**src/rtl/bri_drive_gen.sv**
```systemverilog
// H-bridge transmit drive sequencer.
// Turns the 4f tick strobe into mutually exclusive up/down gate enables with
// runtime half-period, dead time, start phase, half-frequency gaps and an
// optional burst cycle count with a completion pulse.
module bri_drive_gen #(
    parameter int TICK_W = 8,
    parameter int CNT_W  = 16
) (
    input  logic              clk_dds,
    input  logic              rst,
    input  logic              clk_4f_en,
    input  logic              en,
    input  logic              half_mode,
    input  logic [1:0]        phase_sel,
    input  logic [TICK_W-1:0] half_ticks,
    input  logic [TICK_W-1:0] dead_ticks,
    input  logic [CNT_W-1:0]  n_cycles,
    output logic              up,
    output logic              down,
    output logic              busy,
    output logic              done,
    output logic [CNT_W-1:0]  cyc_cnt
);

    // One extra bit so the 2H gap length always fits the tick counter.
    localparam int CW = TICK_W + 1;

    typedef enum logic [2:0] {
        IDLE  = 3'd0,
        QDLY  = 3'd1,
        POS   = 3'd2,
        DEADP = 3'd3,
        GAPP  = 3'd4,
        NEG   = 3'd5,
        DEADN = 3'd6,
        GAPN  = 3'd7
    } state_t;

    state_t            state_reg, state_next, adv_state;
    logic [CW-1:0]     cnt_reg, cnt_next;
    logic [TICK_W-1:0] h_reg, d_reg;
    logic              half_reg;
    logic [CNT_W-1:0]  n_reg;
    logic [CNT_W-1:0]  cyc_reg, cyc_next, cyc_inc;
    logic              second_reg, second_next;
    logic              armed_reg, armed_next;
    logic              done_reg, done_next;
    logic              up_reg, down_reg;
    logic              latch_cfg, enter, group_end;

    // Sanitised live inputs, used only on the start edge.
    logic [TICK_W-1:0] in_h, in_d;
    // Configuration in effect for duration lookups: live inputs while idle,
    // latched copy while a burst is running.
    logic [TICK_W-1:0] cfg_h, cfg_d;
    logic              cfg_half;

    assign in_h     = (half_ticks == '0) ? TICK_W'(1) : half_ticks;
    assign in_d     = (dead_ticks >= in_h) ? (in_h - TICK_W'(1)) : dead_ticks;
    assign cfg_h    = (state_reg == IDLE) ? in_h : h_reg;
    assign cfg_d    = (state_reg == IDLE) ? in_d : d_reg;
    assign cfg_half = (state_reg == IDLE) ? half_mode : half_reg;
    assign cyc_inc  = (cyc_reg == '1) ? cyc_reg : (cyc_reg + CNT_W'(1));

    // Successor of the current state once its tick count expires; flags the
    // edge that closes a POS or NEG group (dead time and gap included).
    always_comb begin
        adv_state = IDLE;
        group_end = 1'b0;
        case (state_reg)
            QDLY:  adv_state = POS;
            POS: begin
                if (cfg_d != '0)   adv_state = DEADP;
                else if (cfg_half) adv_state = GAPP;
                else begin
                    adv_state = NEG;
                    group_end = 1'b1;
                end
            end
            DEADP: begin
                if (cfg_half) adv_state = GAPP;
                else begin
                    adv_state = NEG;
                    group_end = 1'b1;
                end
            end
            GAPP: begin
                adv_state = NEG;
                group_end = 1'b1;
            end
            NEG: begin
                if (cfg_d != '0)   adv_state = DEADN;
                else if (cfg_half) adv_state = GAPN;
                else begin
                    adv_state = POS;
                    group_end = 1'b1;
                end
            end
            DEADN: begin
                if (cfg_half) adv_state = GAPN;
                else begin
                    adv_state = POS;
                    group_end = 1'b1;
                end
            end
            GAPN: begin
                adv_state = POS;
                group_end = 1'b1;
            end
            default: adv_state = IDLE;
        endcase
    end

    // Next-state, tick counter reload, cycle counting, done and re-arm.
    always_comb begin
        state_next  = state_reg;
        cnt_next    = cnt_reg;
        cyc_next    = cyc_reg;
        second_next = second_reg;
        armed_next  = armed_reg;
        done_next   = 1'b0;
        latch_cfg   = 1'b0;
        enter       = 1'b0;

        if (!en) begin
            // Abort: drop to idle immediately; count holds, no done.
            state_next = IDLE;
            armed_next = 1'b1;
        end else if (clk_4f_en) begin
            if (state_reg == IDLE) begin
                if (armed_reg) begin
                    latch_cfg   = 1'b1;
                    cyc_next    = '0;
                    second_next = 1'b0;
                    enter       = 1'b1;
                    if (phase_sel == 2'b01 && in_h[TICK_W-1:1] != '0)
                        state_next = QDLY;
                    else if (phase_sel == 2'b10)
                        state_next = NEG;
                    else
                        state_next = POS;
                end
            end else if (cnt_reg > CW'(1)) begin
                cnt_next = cnt_reg - CW'(1);
            end else begin
                enter      = 1'b1;
                state_next = adv_state;
                if (group_end) begin
                    if (second_reg) begin
                        cyc_next    = cyc_inc;
                        second_next = 1'b0;
                        if (n_reg != '0 && cyc_inc == n_reg) begin
                            state_next = IDLE;
                            done_next  = 1'b1;
                            armed_next = 1'b0;
                            enter      = 1'b0;
                        end
                    end else begin
                        second_next = 1'b1;
                    end
                end
            end
        end

        if (enter) begin
            case (state_next)
                QDLY:         cnt_next = {2'b00, cfg_h[TICK_W-1:1]};
                POS, NEG:     cnt_next = {1'b0, cfg_h - cfg_d};
                DEADP, DEADN: cnt_next = {1'b0, cfg_d};
                GAPP, GAPN:   cnt_next = {cfg_h, 1'b0};
                default:      cnt_next = '0;
            endcase
        end
    end

    // State, configuration latch and registered outputs decoded from next state.
    always_ff @(posedge clk_dds) begin
        if (rst) begin
            state_reg  <= IDLE;
            cnt_reg    <= '0;
            h_reg      <= '0;
            d_reg      <= '0;
            half_reg   <= 1'b0;
            n_reg      <= '0;
            cyc_reg    <= '0;
            second_reg <= 1'b0;
            armed_reg  <= 1'b1;
            done_reg   <= 1'b0;
            up_reg     <= 1'b0;
            down_reg   <= 1'b0;
        end else begin
            state_reg  <= state_next;
            cnt_reg    <= cnt_next;
            cyc_reg    <= cyc_next;
            second_reg <= second_next;
            armed_reg  <= armed_next;
            done_reg   <= done_next;
            up_reg     <= (state_next == POS);
            down_reg   <= (state_next == NEG);
            if (latch_cfg) begin
                h_reg    <= in_h;
                d_reg    <= in_d;
                half_reg <= half_mode;
                n_reg    <= n_cycles;
            end
        end
    end

    assign up      = up_reg;
    assign down    = down_reg;
    assign busy    = (state_reg != IDLE);
    assign done    = done_reg;
    assign cyc_cnt = cyc_reg;

endmodule

```
**config.mk**
```make
export PLATFORM = ihp-sg13g2
export DESIGN_NAME = bri_drive_gen
export DESIGN_NICKNAME = d
export VERILOG_FILES = /design/src/rtl/bri_drive_gen.sv
export SDC_FILE = /design/constraint.sdc
export NUM_CORES = 1
export LEC_CHECK = 0
export BUFFER_PORTS_ARGS = -buffer_cell sg13g2_buf_1
export CAP_MARGIN = 25
export CORE_MARGIN = 20
export CORE_UTILIZATION = 55
export CTS_CLUSTER_SIZE = 5
export DETAILED_ROUTE_END_ITERATION = 16
export HOLD_SLACK_MARGIN = 0.06
export PLACE_DENSITY_LB_ADDON = 0.25
export SYNTH_ARGS = -nofsm -noshare
export SYNTH_HDL_FRONTEND = slang
export SYNTH_SLANG_ARGS = --single-unit
export TNS_END_PERCENT = 10
```
**constraint.sdc**
```tcl
create_clock -name clk_dds -period 2.4 [get_ports clk_dds]
set_input_delay 0.24 -clock clk_dds [delete_from_list [all_inputs] [get_ports clk_dds]]
set_output_delay 0.24 -clock clk_dds [all_outputs]
set_load 0.01 [all_outputs]
```
==> results of run 1 <==
-- timing repair --
item | CTS | global route
pin swaps | 50 | 27
setup buffers | 24 | 4
gates resized for setup | 26 | 17
setup endpoints to repair | 11 | 28
cloned | 0 | 0
-- synth_stat cells (8+ instances only) --
cell,number
nand2_1,143
a21oi_1,97
o21ai_1,94
nor2_1,81
dfrbpq_1,66
buf_1,48
inv_1,36
nand3_1,35
nor3_1,32
a221oi_1,28
buf_2,25
and2_1,23
nor4_1,22
mux2_1,21
a21o_1,20
nand4_1,19
nand2b_1,18
xnor2_1,16
a22oi_1,13
nor2b_1,13
and4_1,10
buf_4,9
or2_1,8
-- cell type report --
cell class / count / area, um2 / share of cell area
Tie cell: 66 / 479 / 0.0323
Clock inverter: 14 / 76.2 / 0.00514
Timing Repair Buffer: 359 / 2850 / 0.192
Multi-Input combinational cell: 731 / 7210 / 0.487
Inverter: 37 / 203 / 0.0137
Clock buffer: 17 / 749 / 0.0506
Sequential cell: 66 / 3240 / 0.219
-- kinds of logic (layout without fill, tap and decap cells) --
logic type | Yosys count | in the layout
AND/OR/NAND/NOR | 436 | 436
AO/OA/AOI/OAI | 254 | 254
buffers and inverters | 122 | 427
flip-flops | 66 | 66
multiplexers | 21 | 21
XOR/XNOR | 20 | 20
other | 1 | 66
-- critical path: cells and delay by family (launching register included) --
kind	cells	cell delay, ns
AOI/OAI and AO/OA	3	0.45
buffers and inverters	6	0.59
DFF	1	0.18
and+or+nand+nor	10	1.20
-- placed cells by master (no fill, tap or decap), types with 7 or more instances in the layout --
master / synthesis / routed
a21o_1: 20 / 20
o21ai_1: 94 / 94
nor4_1: 22 / 16
nand4_1: 19 / 19
and4_1: 10 / 10
and2_1: 23 / 21
buf_4: 9 / 12
nor4_2: 3 / 9
nor3_1: 32 / 29
nand2b_1: 18 / 18
a21oi_1: 97 / 92
a21oi_2: 2 / 7
a22oi_1: 13 / 13
buf_8: 3 / 8
buf_1: 48 / 316
tiehi: 1 / 66
dfrbpq_1: 66 / 61
buf_2: 25 / 24
nor2_1: 81 / 79
or4_1: 7 / 7
nor2b_1: 13 / 13
xnor2_1: 16 / 16
buf_16: 0 / 16
inv_1: 36 / 50
mux2_1: 21 / 21
or2_1: 8 / 8
a221oi_1: 28 / 28
nand2_1: 143 / 139
nand3_1: 35 / 35
-- stage by stage --
stage,utilization,cells,instance area (um2),power [mW],worst slack [ns]
after floorplan,-,985,11800,2.09,-0.0226
final,0.741,1290,14800,3.86,-0.163
after global placement,0.679,1234,13600,2.34,-0.258
after detailed placement,0.679,1234,13600,2.36,-0.338
after CTS,0.735,1288,14700,3.85,-0.0615
after global routing,0.741,1290,14800,4.01,-0.336
-- routing by layer --
metal / vias up / global-route usage
Metal5: - / 0
Metal4: 4 / 0.00134
Metal3: 395 / 0.183
Metal1: 3947 / -
Metal2: 3584 / 0.302
-- how the worst max path moves through the flow --
| stage | end | depth (start not counted) |
|---|---|---|
| 6_report | cnt_reg[4] | 19 |
| 5_1_grt | cnt_reg[4] | 20 |
| 4_1_cts | cnt_reg[4] | 18 |
| 3_5_place_dp | cnt_reg[4] | 17 |
| 3_3_place_gp | cnt_reg[3] | 18 |
| 2_1_floorplan | cnt_reg[6] | 17 |
-- power by group through the flow --
stage | Sequential [mW] | Combinational (mW) | Clock [mW]
floorplan | 1.58 | 0.513 | 0
global placement | 1.59 | 0.750 | 0
detailed placement | 1.60 | 0.766 | 0
CTS | 1.58 | 0.787 | 1.48
global route | 1.59 | 0.896 | 1.52
finish | 1.58 | 0.815 | 1.46
==> impl_metrics.csv, run 1 <==
group,metric,value,unit
placement,hpwl,22900,um
timing,finalSetupTns,-1.15,ns
cts,clock-sinks,66,
floorplanning,core_area,20000,um2
worst_setup_path,slowest_stage,"and2_2",
status,failed_checks,"fanout limit, setup timing",
timing,drv_fanout,1,
timing,timing.hold.ws,0.102,ns
worst_setup_path,crit_chain,"buf_1, buf_2, and4_1, buf_1, nor4_1, nor4_1, or3_1, nand3_1, buf_1, nand2_2, buf_1, nor4_2, a221oi_1, and2_2, nand4_1, buf_2, nand2_2, a221oi_1, a221oi_1",
global_routing,grt_overflow,0,
detailed_routing,drtAntennaViolNets,0,
detailed_routing,wl_per_cell,22.9,um
worst_setup_path,crit_top_cell,"buf_1",
timing,skew,0.0112,ns
worst_setup_path,cp_data_required_time,2.55,ns
timing,relSlewSlack,0.845,
timing,slew_violations,0,
detailed_routing,drc,0,
cts,path_clk_slew,0.03,ns
worst_setup_path,max_stage_delay,0.21,ns
floorplanning,io_pins,59,
timing,setup_violations,9,
power,p_leak,400,nW
timing,rsz0062_at_grt,"yes",
logic_synthesis,synth.area.top_cells,"dfrbpq_1 29%, nand2_1 9.2%, a21oi_1 7.8%, o21ai_1 7.6%, nor2_1 5.2%",
floorplanning,die_h,183,um
global_routing,grt_usage,0.118,
cells_and_area,layout-drive-gt1-share,0.0775,
power,power.density,261,nW/um2
detailed_routing,route.metal3.wl,13000,um
placement,gp_congestion,0.525,
worst_hold_path,worstHoldStart,"n_cycles[8]",
logic_synthesis,yosys_most_used_dff,"dfrbpq_1",
detailed_routing,wl_metal2,14500,um
worst_hold_path,hold_depth,3,
timing,worst_slack,-0.163,ns
logic_synthesis,synth_compound_area_frac,0.227,
power,power_frac_seq,0.410,
power,p_switching,0.960,mW
detailed_routing,dr_wl_metal4,1920,um
cts,cts_max_path_buffers,2,
worst_hold_path,hold_path_class,"in2reg",
timing,min_period,2.56,ns
logic_synthesis,synth_top_cell_area_share,0.286,
worst_setup_path,reg2reg_slack,-0.16,ns
floorplanning,initial_core_util,0.564,
worst_setup_path,crit_path_max_fanout,7,
logic_synthesis,syn_avg_cell_area,12.3,um2
job,drv_cap,0,
cts,cts_hold_buffers,0,
power,irDropWorstVdd,7930,uV
cells_and_area,antennaDiodeCount,0,
cells_and_area,syn_to_final_growth,31.2,%
cts,cts_root_buf,"buf_8",
floorplanning,dieArea,33600,um2
floorplanning,rows,37,
timing,hold_viol,0,
logic_synthesis,synth_cell_type_count,35,
global_routing,grt_pass1_vias,7462,
worst_hold_path,min_to,"n_reg[8]",
detailed_routing,vias_per_cell,6.15,
detailed_routing,wirelength,29500,um
timing,timing.fmax,390,MHz
power,power.switching_fraction,0.249,
logic_synthesis,ys_ff_latch,66,
timing,tightest_slew,0.388,ns
cells_and_area,nets,1317,
worst_setup_path,worstSetupEndpointType,"flop",
worst_setup_path,r2r_end,"cnt_reg[4]",
logic_synthesis,synthSimpleGateAreaFrac,0.340,
global_routing,grt_max_degree,17,
detailed_routing,drt_iter0_drc,568,
logic_synthesis,synth_xor_area_frac,0.0257,
cts,cts_tree,"built",
detailed_routing,top_layer,"Metal5",
logic_synthesis,synth_mux_area_frac,0.0337,
cells_and_area,nFillCells,996,
worst_setup_path,critPathLaunchType,"flop",
timing,timing.final.crit_share,1.07,
detailed_routing,first_pass_iters,5,
status,status,"finished, violations left",
worst_setup_path,crit_type,"reg2reg",
power,p_int,2.90,mW
placement,numPortBuffers,58,
logic_synthesis,yosysTopAreaCell,"dfrbpq_1",
floorplanning,taps,0,
global_routing,grt_antenna_before_repair,0,
global_routing,grt_pass1_wl,46500,um
worst_setup_path,startpoint,"cyc_cnt[1]",
logic_synthesis,ys_warn_count,1,
logic_synthesis,netlist_area,11300,um2
cts,htree_levels,4,
worst_setup_path,timing.rr.start,"cyc_cnt[1]",
cts,cts_buffers,17,
logic_synthesis,postSynthCellCount,920,
logic_synthesis,yosysSeqAreaShare,0.286,
worst_setup_path,cp.arrival,2.72,ns
power,clockPowerShare,0.378,
floorplanning,die_x,183,um
cts,clk_latency,0.30,ns
worst_setup_path,ff2ff_path_depth,19,
power,combPwrFrac,0.211,
logic_synthesis,synth_comb_area_leader,"simple AND/OR/NAND/NOR gates",
detailed_routing,num_vias,7930,
(Power assumes the default switching activity.)
==> run 2: changes to the inputs <==
==> constraint.sdc (replaced) <==
create_clock -name clk_dds -period 3.1 [get_ports clk_dds]
set_input_delay 0.31 -clock clk_dds [delete_from_list [all_inputs] [get_ports clk_dds]]
set_output_delay 0.31 -clock clk_dds [all_outputs]
set_load 0.01 [all_outputs]
==> run 2 against run 1 <==
The flow finishes with violations (fanout limit). Maximum frequency decreased by 10%. Clock skew decreased by 0.0057 ns. Final cell count decreased by 17%. Non-clock buffer count decreased by 218. Sequential power decreased by 22%. Combinational power decreased by 35%. Register-to-register slack improved by 0.41 ns. Setup slack improved by 0.41 ns. Sequential cell count unchanged. Die area unchanged. Utilization decreased by 9.8 points.
==> impl_metrics.csv, run 2 (synthesis gave the netlist of run 1 again) <==
group,metric,value,unit
cells_and_area,layout-drive-gt1-share,0.0308,
floorplanning,dieArea,33600,um2
floorplanning,io_pins,59,
timing,rsz0062_at_grt,"no",
detailed_routing,drtAntennaViolNets,0,
cells_and_area,layout_common_cells,"143 x nand2_1, 137 x buf_1, 97 x a21oi_1",
worst_setup_path,cp.arrival,3.02,ns
power,power.density,224,nW/um2
worst_setup_path,worst-path-buf-inv,1,
status,failed_checks,"fanout limit",
cts,cts_root_buf,"buf_8",
timing,min_period,2.86,ns
global_routing,grt_pass1_wl,42000,um
timing,timing.fmax,350,MHz
power,irDropWorstVdd,5810,uV
floorplanning,die_h,183,um
floorplanning,rows,37,
worst_setup_path,crit_chain,"nand4_1, buf_2, nor3_2, mux2_1, xnor2_1, and4_1, nand4_1, or2_1, o21ai_1, or3_2, and2_1, o21ai_1, a221oi_1, a221oi_1",
floorplanning,taps,0,
floorplanning,initial_core_util,0.564,
detailed_routing,vias_per_cell,6.44,
detailed_routing,first_pass_iters,5,
cells_and_area,nets,1099,
worst_setup_path,crit_type,"reg2reg",
cts,clk_latency,0.30,ns
detailed_routing,wirelength,26100,um
global_routing,metal3_usage,0.178,
worst_setup_path,cp_data_required_time,3.27,ns
cts,cts_tree,"built",
cts,htree_levels,4,
global_routing,grt_pass1_vias,6749,
placement,numPortBuffers,58,
timing,drv_fanout,1,
global_routing,grt_antenna_before_repair,0,
power,p_leak,497,nW
worst_setup_path,critical-path-top-delay-family,"simple AND/OR/NAND/NOR gates",
timing,slew_violations,0,
global_routing,grt_usage,0.106,
cells_and_area,final_common_cell,"nand2_1",
timing,timing.final.crit_share,0.921,
cells_and_area,antennaDiodeCount,0,
cts,clock-sinks,66,
timing,tightest_slew,0.394,ns
worst_setup_path,max_stage_delay,0.25,ns
timing,hold_viol,0,
worst_setup_path,crit_path_max_fanout,8,
timing,timing.hold.ws,0.178,ns
cts,cts_max_path_buffers,2,
global_routing,grt_overflow,0,
detailed_routing,wl_per_cell,24.4,um
worst_hold_path,hold_path_class,"in2reg",
detailed_routing,drc,0,
worst_setup_path,slowest_stage,"dfrbpq_1",
worst_setup_path,worstSetupEndpointType,"flop",
cts,cts_hold_buffers,0,
floorplanning,die_x,183,um
timing,finalSetupTns,0,ns
global_routing,grt_max_degree,17,
timing,skew,0.00547,ns
global_routing,busiest_layer,"Metal2",
status,status,"finished, violations left",
cells_and_area,syn_to_final_growth,13.8,%
placement,gp_congestion,0.516,
global_routing,gr-usage-metal4,0.00134,
cts,cts_buffers,17,
global_routing,metal2_usage,0.255,
detailed_routing,drt_iter0_drc,486,
cts,path_clk_slew,0.03,ns
timing,relSlewSlack,0.843,
placement,hpwl,20700,um
timing,setup_violations,0,
floorplanning,core_area,20000,um2
job,drv_cap,0,
worst_setup_path,critPathLaunchType,"flop",
detailed_routing,num_vias,6901,
[run 2: cell count changes in the layout (fill, tap and decap cells not counted), moves of 5 or more]
| cell | before | now |
|---|---|---|
| buf_2 | 24 | 4 |
| buf_4 | 12 | 0 |
| nor4_2 | 9 | 3 |
| a21oi_1 | 92 | 97 |
| nor4_1 | 16 | 22 |
| dfrbpq_1 | 61 | 66 |
| buf_8 | 8 | 1 |
| dfrbpq_2 | 5 | 0 |
| a21oi_2 | 7 | 2 |
| buf_1 | 316 | 137 |
[run 2: what timing repair did]
item	4_1_cts	5_1_grt
gates resized for setup	0	3
setup endpoints to repair	0	7
setup buffers	0	1
[run 2: stage by stage]
stage	util	power (mW)	cells	area, um2	setup slack, ns
final	0.642	2.88	1072	12900	0.245
after global routing	0.642	2.99	1072	12900	0.0138
after CTS	0.642	2.88	1071	12800	0.216
after detailed placement	0.600	1.75	1040	12000	0.140
after global placement	0.600	1.74	1040	12000	0.203
after floorplan	-	1.62	985	11800	0.558
[run 2: final cells by class]
type / count / area (um2)
Multi-Input combinational cell: 731 / 7080
Tie cell: 66 / 479
Timing Repair Buffer: 141 / 1030
Fill cell: 1109 / 7150
Sequential cell: 66 / 3230
Inverter: 37 / 203
Clock inverter: 14 / 76.2
Clock buffer: 17 / 749
[run 2: path summary, 6_finish.rpt]
path,start,end,slack (ns),depth (start not counted)
max,cyc_cnt[6],cnt_reg[6],0.24,14
min,n_cycles[7],n_reg[7],0.18,3
max reg2reg,cyc_cnt[6],cnt_reg[6],0.24,14
min reg2reg,h_reg[3],h_reg[3],0.30,2
[run 2: routing by layer]
metal	wire (um)	up-vias
Metal3	12400	256
Metal2	12200	3136
Metal5	28	-
Metal4	1520	9
Metal1	-	3500
[run 2: tightest hold or removal path, stage by stage]
cell and delay (ns):
buf_1 0.05, nand2_1 0.03, a21oi_1 0.05
[run 2: power breakdown]
group          switching (mW)  internal [mW]  total (mW)
Clock                   0.338          0.785        1.12
Sequential             0.0278           1.20        1.23
Combinational           0.333          0.194       0.527
Total                   0.699           2.18        2.88
==> run 3: changes to the inputs <==
--- a/config.mk
+++ b/config.mk
@@ -12,6 +12,7 @@
 export CTS_CLUSTER_SIZE = 5
 export DETAILED_ROUTE_END_ITERATION = 16
 export HOLD_SLACK_MARGIN = 0.06
+export MAX_ROUTING_LAYER = Metal4
 export PLACE_DENSITY_LB_ADDON = 0.25
 export SYNTH_ARGS = -nofsm -noshare
 export SYNTH_HDL_FRONTEND = slang
==> run 3 against run 2 <==
The run still ends with fanout limit unresolved. Power about the same. Wire length rose by 0.11%. Final cell count stayed put. Global-route usage is 4.1 points higher. Sequential cell count stayed put. Critical path depth is the same. Register-to-register slack is essentially flat. Combinational power barely moved. Utilization did not move. Die area did not move. Worst hold slack improved by 0.0019 ns. Design area did not move. Critical path type unchanged. Highest routed layer is now Metal4.
==> impl_metrics.csv, run 3 (synthesis gave the netlist of run 1 again) <==
group,metric,value,unit
status,status,"finished, violations left",
status,failed_checks,"fanout limit",
worst_setup_path,cp.depth,14,
detailed_routing,wl_per_cell,24.4,um
cells_and_area,multi_input_area,7080,um2
floorplanning,rows,37,
floorplanning,dieArea,33600,um2
cts,cts_root_buf,"buf_8",
global_routing,grt_usage,0.148,
worst_setup_path,cp.arrival,3.01,ns
timing,slew_violations,0,
cts,clk_latency,0.30,ns
cells_and_area,syn_to_final_growth,13.8,%
placement,dp_cells,1040,
worst_setup_path,worstSetupEndpointType,"flop",
worst_setup_path,ff2ff_path_depth,14,
floorplanning,initial_core_util,0.564,
cells_and_area,nets,1099,
cells_and_area,antennaDiodeCount,0,
timing,tightest_slew,0.379,ns
worst_setup_path,timing.rr.start,"cyc_cnt[6]",
worst_setup_path,critical-path-top-delay-family,"simple AND/OR/NAND/NOR gates",
worst_hold_path,worstHoldStart,"n_cycles[7]",
timing,timing.fmax,351,MHz
power,irDropWorstVdd,5810,uV
worst_hold_path,min_to,"n_reg[7]",
cells_and_area,layout-drive-gt1-share,0.0308,
power,p_leak,497,nW
timing,min_period,2.85,ns
timing,drv_fanout,1,
detailed_routing,vias_per_cell,6.48,
placement,numPortBuffers,58,
global_routing,grt_overflow,0,
timing,skew,0.00611,ns
floorplanning,die_h,183,um
timing,timing.final.crit_share,0.920,
cts,cts_buffers,17,
detailed_routing,drtAntennaViolNets,0,
cells_and_area,layout_common_cells,"143 x nand2_1, 137 x buf_1, 97 x a21oi_1",
timing,rsz0062_at_grt,"no",
cells_and_area,final_common_cell,"nand2_1",
cells_and_area,ff_latch_area,3230,um2
floorplanning,die_x,183,um
timing,finalSetupTns,0,ns
timing,relSlewSlack,0.849,
global_routing,grt_antenna_before_repair,0,
cts,cts_max_path_buffers,2,
detailed_routing,wirelength,26100,um
worst_setup_path,critPathLaunchType,"flop",
worst_setup_path,slowest_stage,"dfrbpq_1",
power,power.density,224,nW/um2
global_routing,grt_pass1_wl,42000,um
job,drv_cap,0,
placement,gp_congestion,0.639,
detailed_routing,drc,0,
worst_setup_path,crit_chain,"nand4_1, buf_2, nor3_2, mux2_1, xnor2_1, and4_1, nand4_1, or2_1, o21ai_1, or3_2, nand3_1, a21oi_2, a221oi_1, a221oi_1",
worst_setup_path,crit_path_max_fanout,8,
cts,cts_tree,"built",
worst_setup_path,r2r_end,"cnt_reg[2]",
floorplanning,taps,0,
cells_and_area,fin_cells,1072,
global_routing,grt_max_degree,17,
timing,setup_violations,0,
worst_setup_path,reg2reg_slack,0.25,ns
worst_setup_path,cp_data_required_time,3.26,ns
placement,hpwl,20700,um
floorplanning,io_pins,59,
worst_hold_path,hold_path_class,"in2reg",
detailed_routing,drt_iter0_drc,522,
detailed_routing,first_pass_iters,4,
timing,hold_viol,0,
cts,path_clk_slew,0.03,ns
floorplanning,core_area,20000,um2
cts,clock-sinks,66,
worst_setup_path,crit_type,"reg2reg",
worst_setup_path,max_stage_delay,0.25,ns
cts,htree_levels,4,
worst_setup_path,worst-path-buf-inv,1,
worst_hold_path,hold_depth,3,
cells_and_area,nFillCells,1109,
global_routing,grt_pass1_vias,6789,
cts,cts_hold_buffers,0,
detailed_routing,num_vias,6945,
-- run 3: cell counts in the layout (fill, tap and decap cells not counted) --
Identical to the previous run, type by type.
-- run 3: power by group --
part	switching (mW)	total, mW	internal, mW
Sequential	0.0281	1.23	1.20
Clock	0.335	1.12	0.785
Combinational	0.333	0.527	0.194
-- run 3: how the worst max path moves through the flow --
stage | start | end
floorplan | half_ticks[2] | cnt_reg[2]
global placement | half_ticks[1] | cnt_reg[5]
detailed placement | half_ticks[1] | cnt_reg[5]
CTS | cyc_cnt[6] | cnt_reg[7]
global route | state_reg[1] | cnt_reg[5]
finish | cyc_cnt[6] | cnt_reg[2]
-- run 3: layer usage --
layer   wire, um  GRT usage
Metal2     12300      0.256
Metal5         0          -
Metal4      1430    0.00134
Metal3     12500      0.177
-- run 3: timing repair --
action | in CTS | in global routing
gates resized for setup | 0 | 3
hold endpoints to repair | 0 | 0
setup buffers | 0 | 1
setup endpoints to repair | 0 | 7
-- run 3: worst reg2reg max path, stage delays in order (launching register included) --
cell	delay (ns)
dfrbpq_1	0.25
nand4_1	0.17
buf_2	0.17
nor3_2	0.20
mux2_1	0.21
xnor2_1	0.14
and4_1	0.19
nand4_1	0.21
or2_1	0.17
o21ai_1	0.17
or3_2	0.21
nand3_1	0.12
a21oi_2	0.19
a221oi_1	0.15
a221oi_1	0.17
-- run 3: final cells by class --
cell class | count | share of cell area
Inverter | 37 | 0.0158
Multi-Input combinational cell | 731 | 0.551
Sequential cell | 66 | 0.252
Clock buffer | 17 | 0.0583
Tie cell | 66 | 0.0373
Clock inverter | 14 | 0.00593
Timing Repair Buffer | 141 | 0.0802
-- run 3: stage by stage --
step	setup slack (ns)	util	hold WS, ns	area [um2]	power (mW)
3_3_place_gp	0.203	0.600	0.291	12000	1.74
2_1_floorplan	0.558	-	0.277	11800	1.62
4_1_cts	0.216	0.642	0.158	12800	2.88
3_5_place_dp	0.140	0.600	0.297	12000	1.75
6_report	0.248	0.642	0.180	12900	2.88
5_1_grt	0.0206	0.642	0.161	12900	2.98
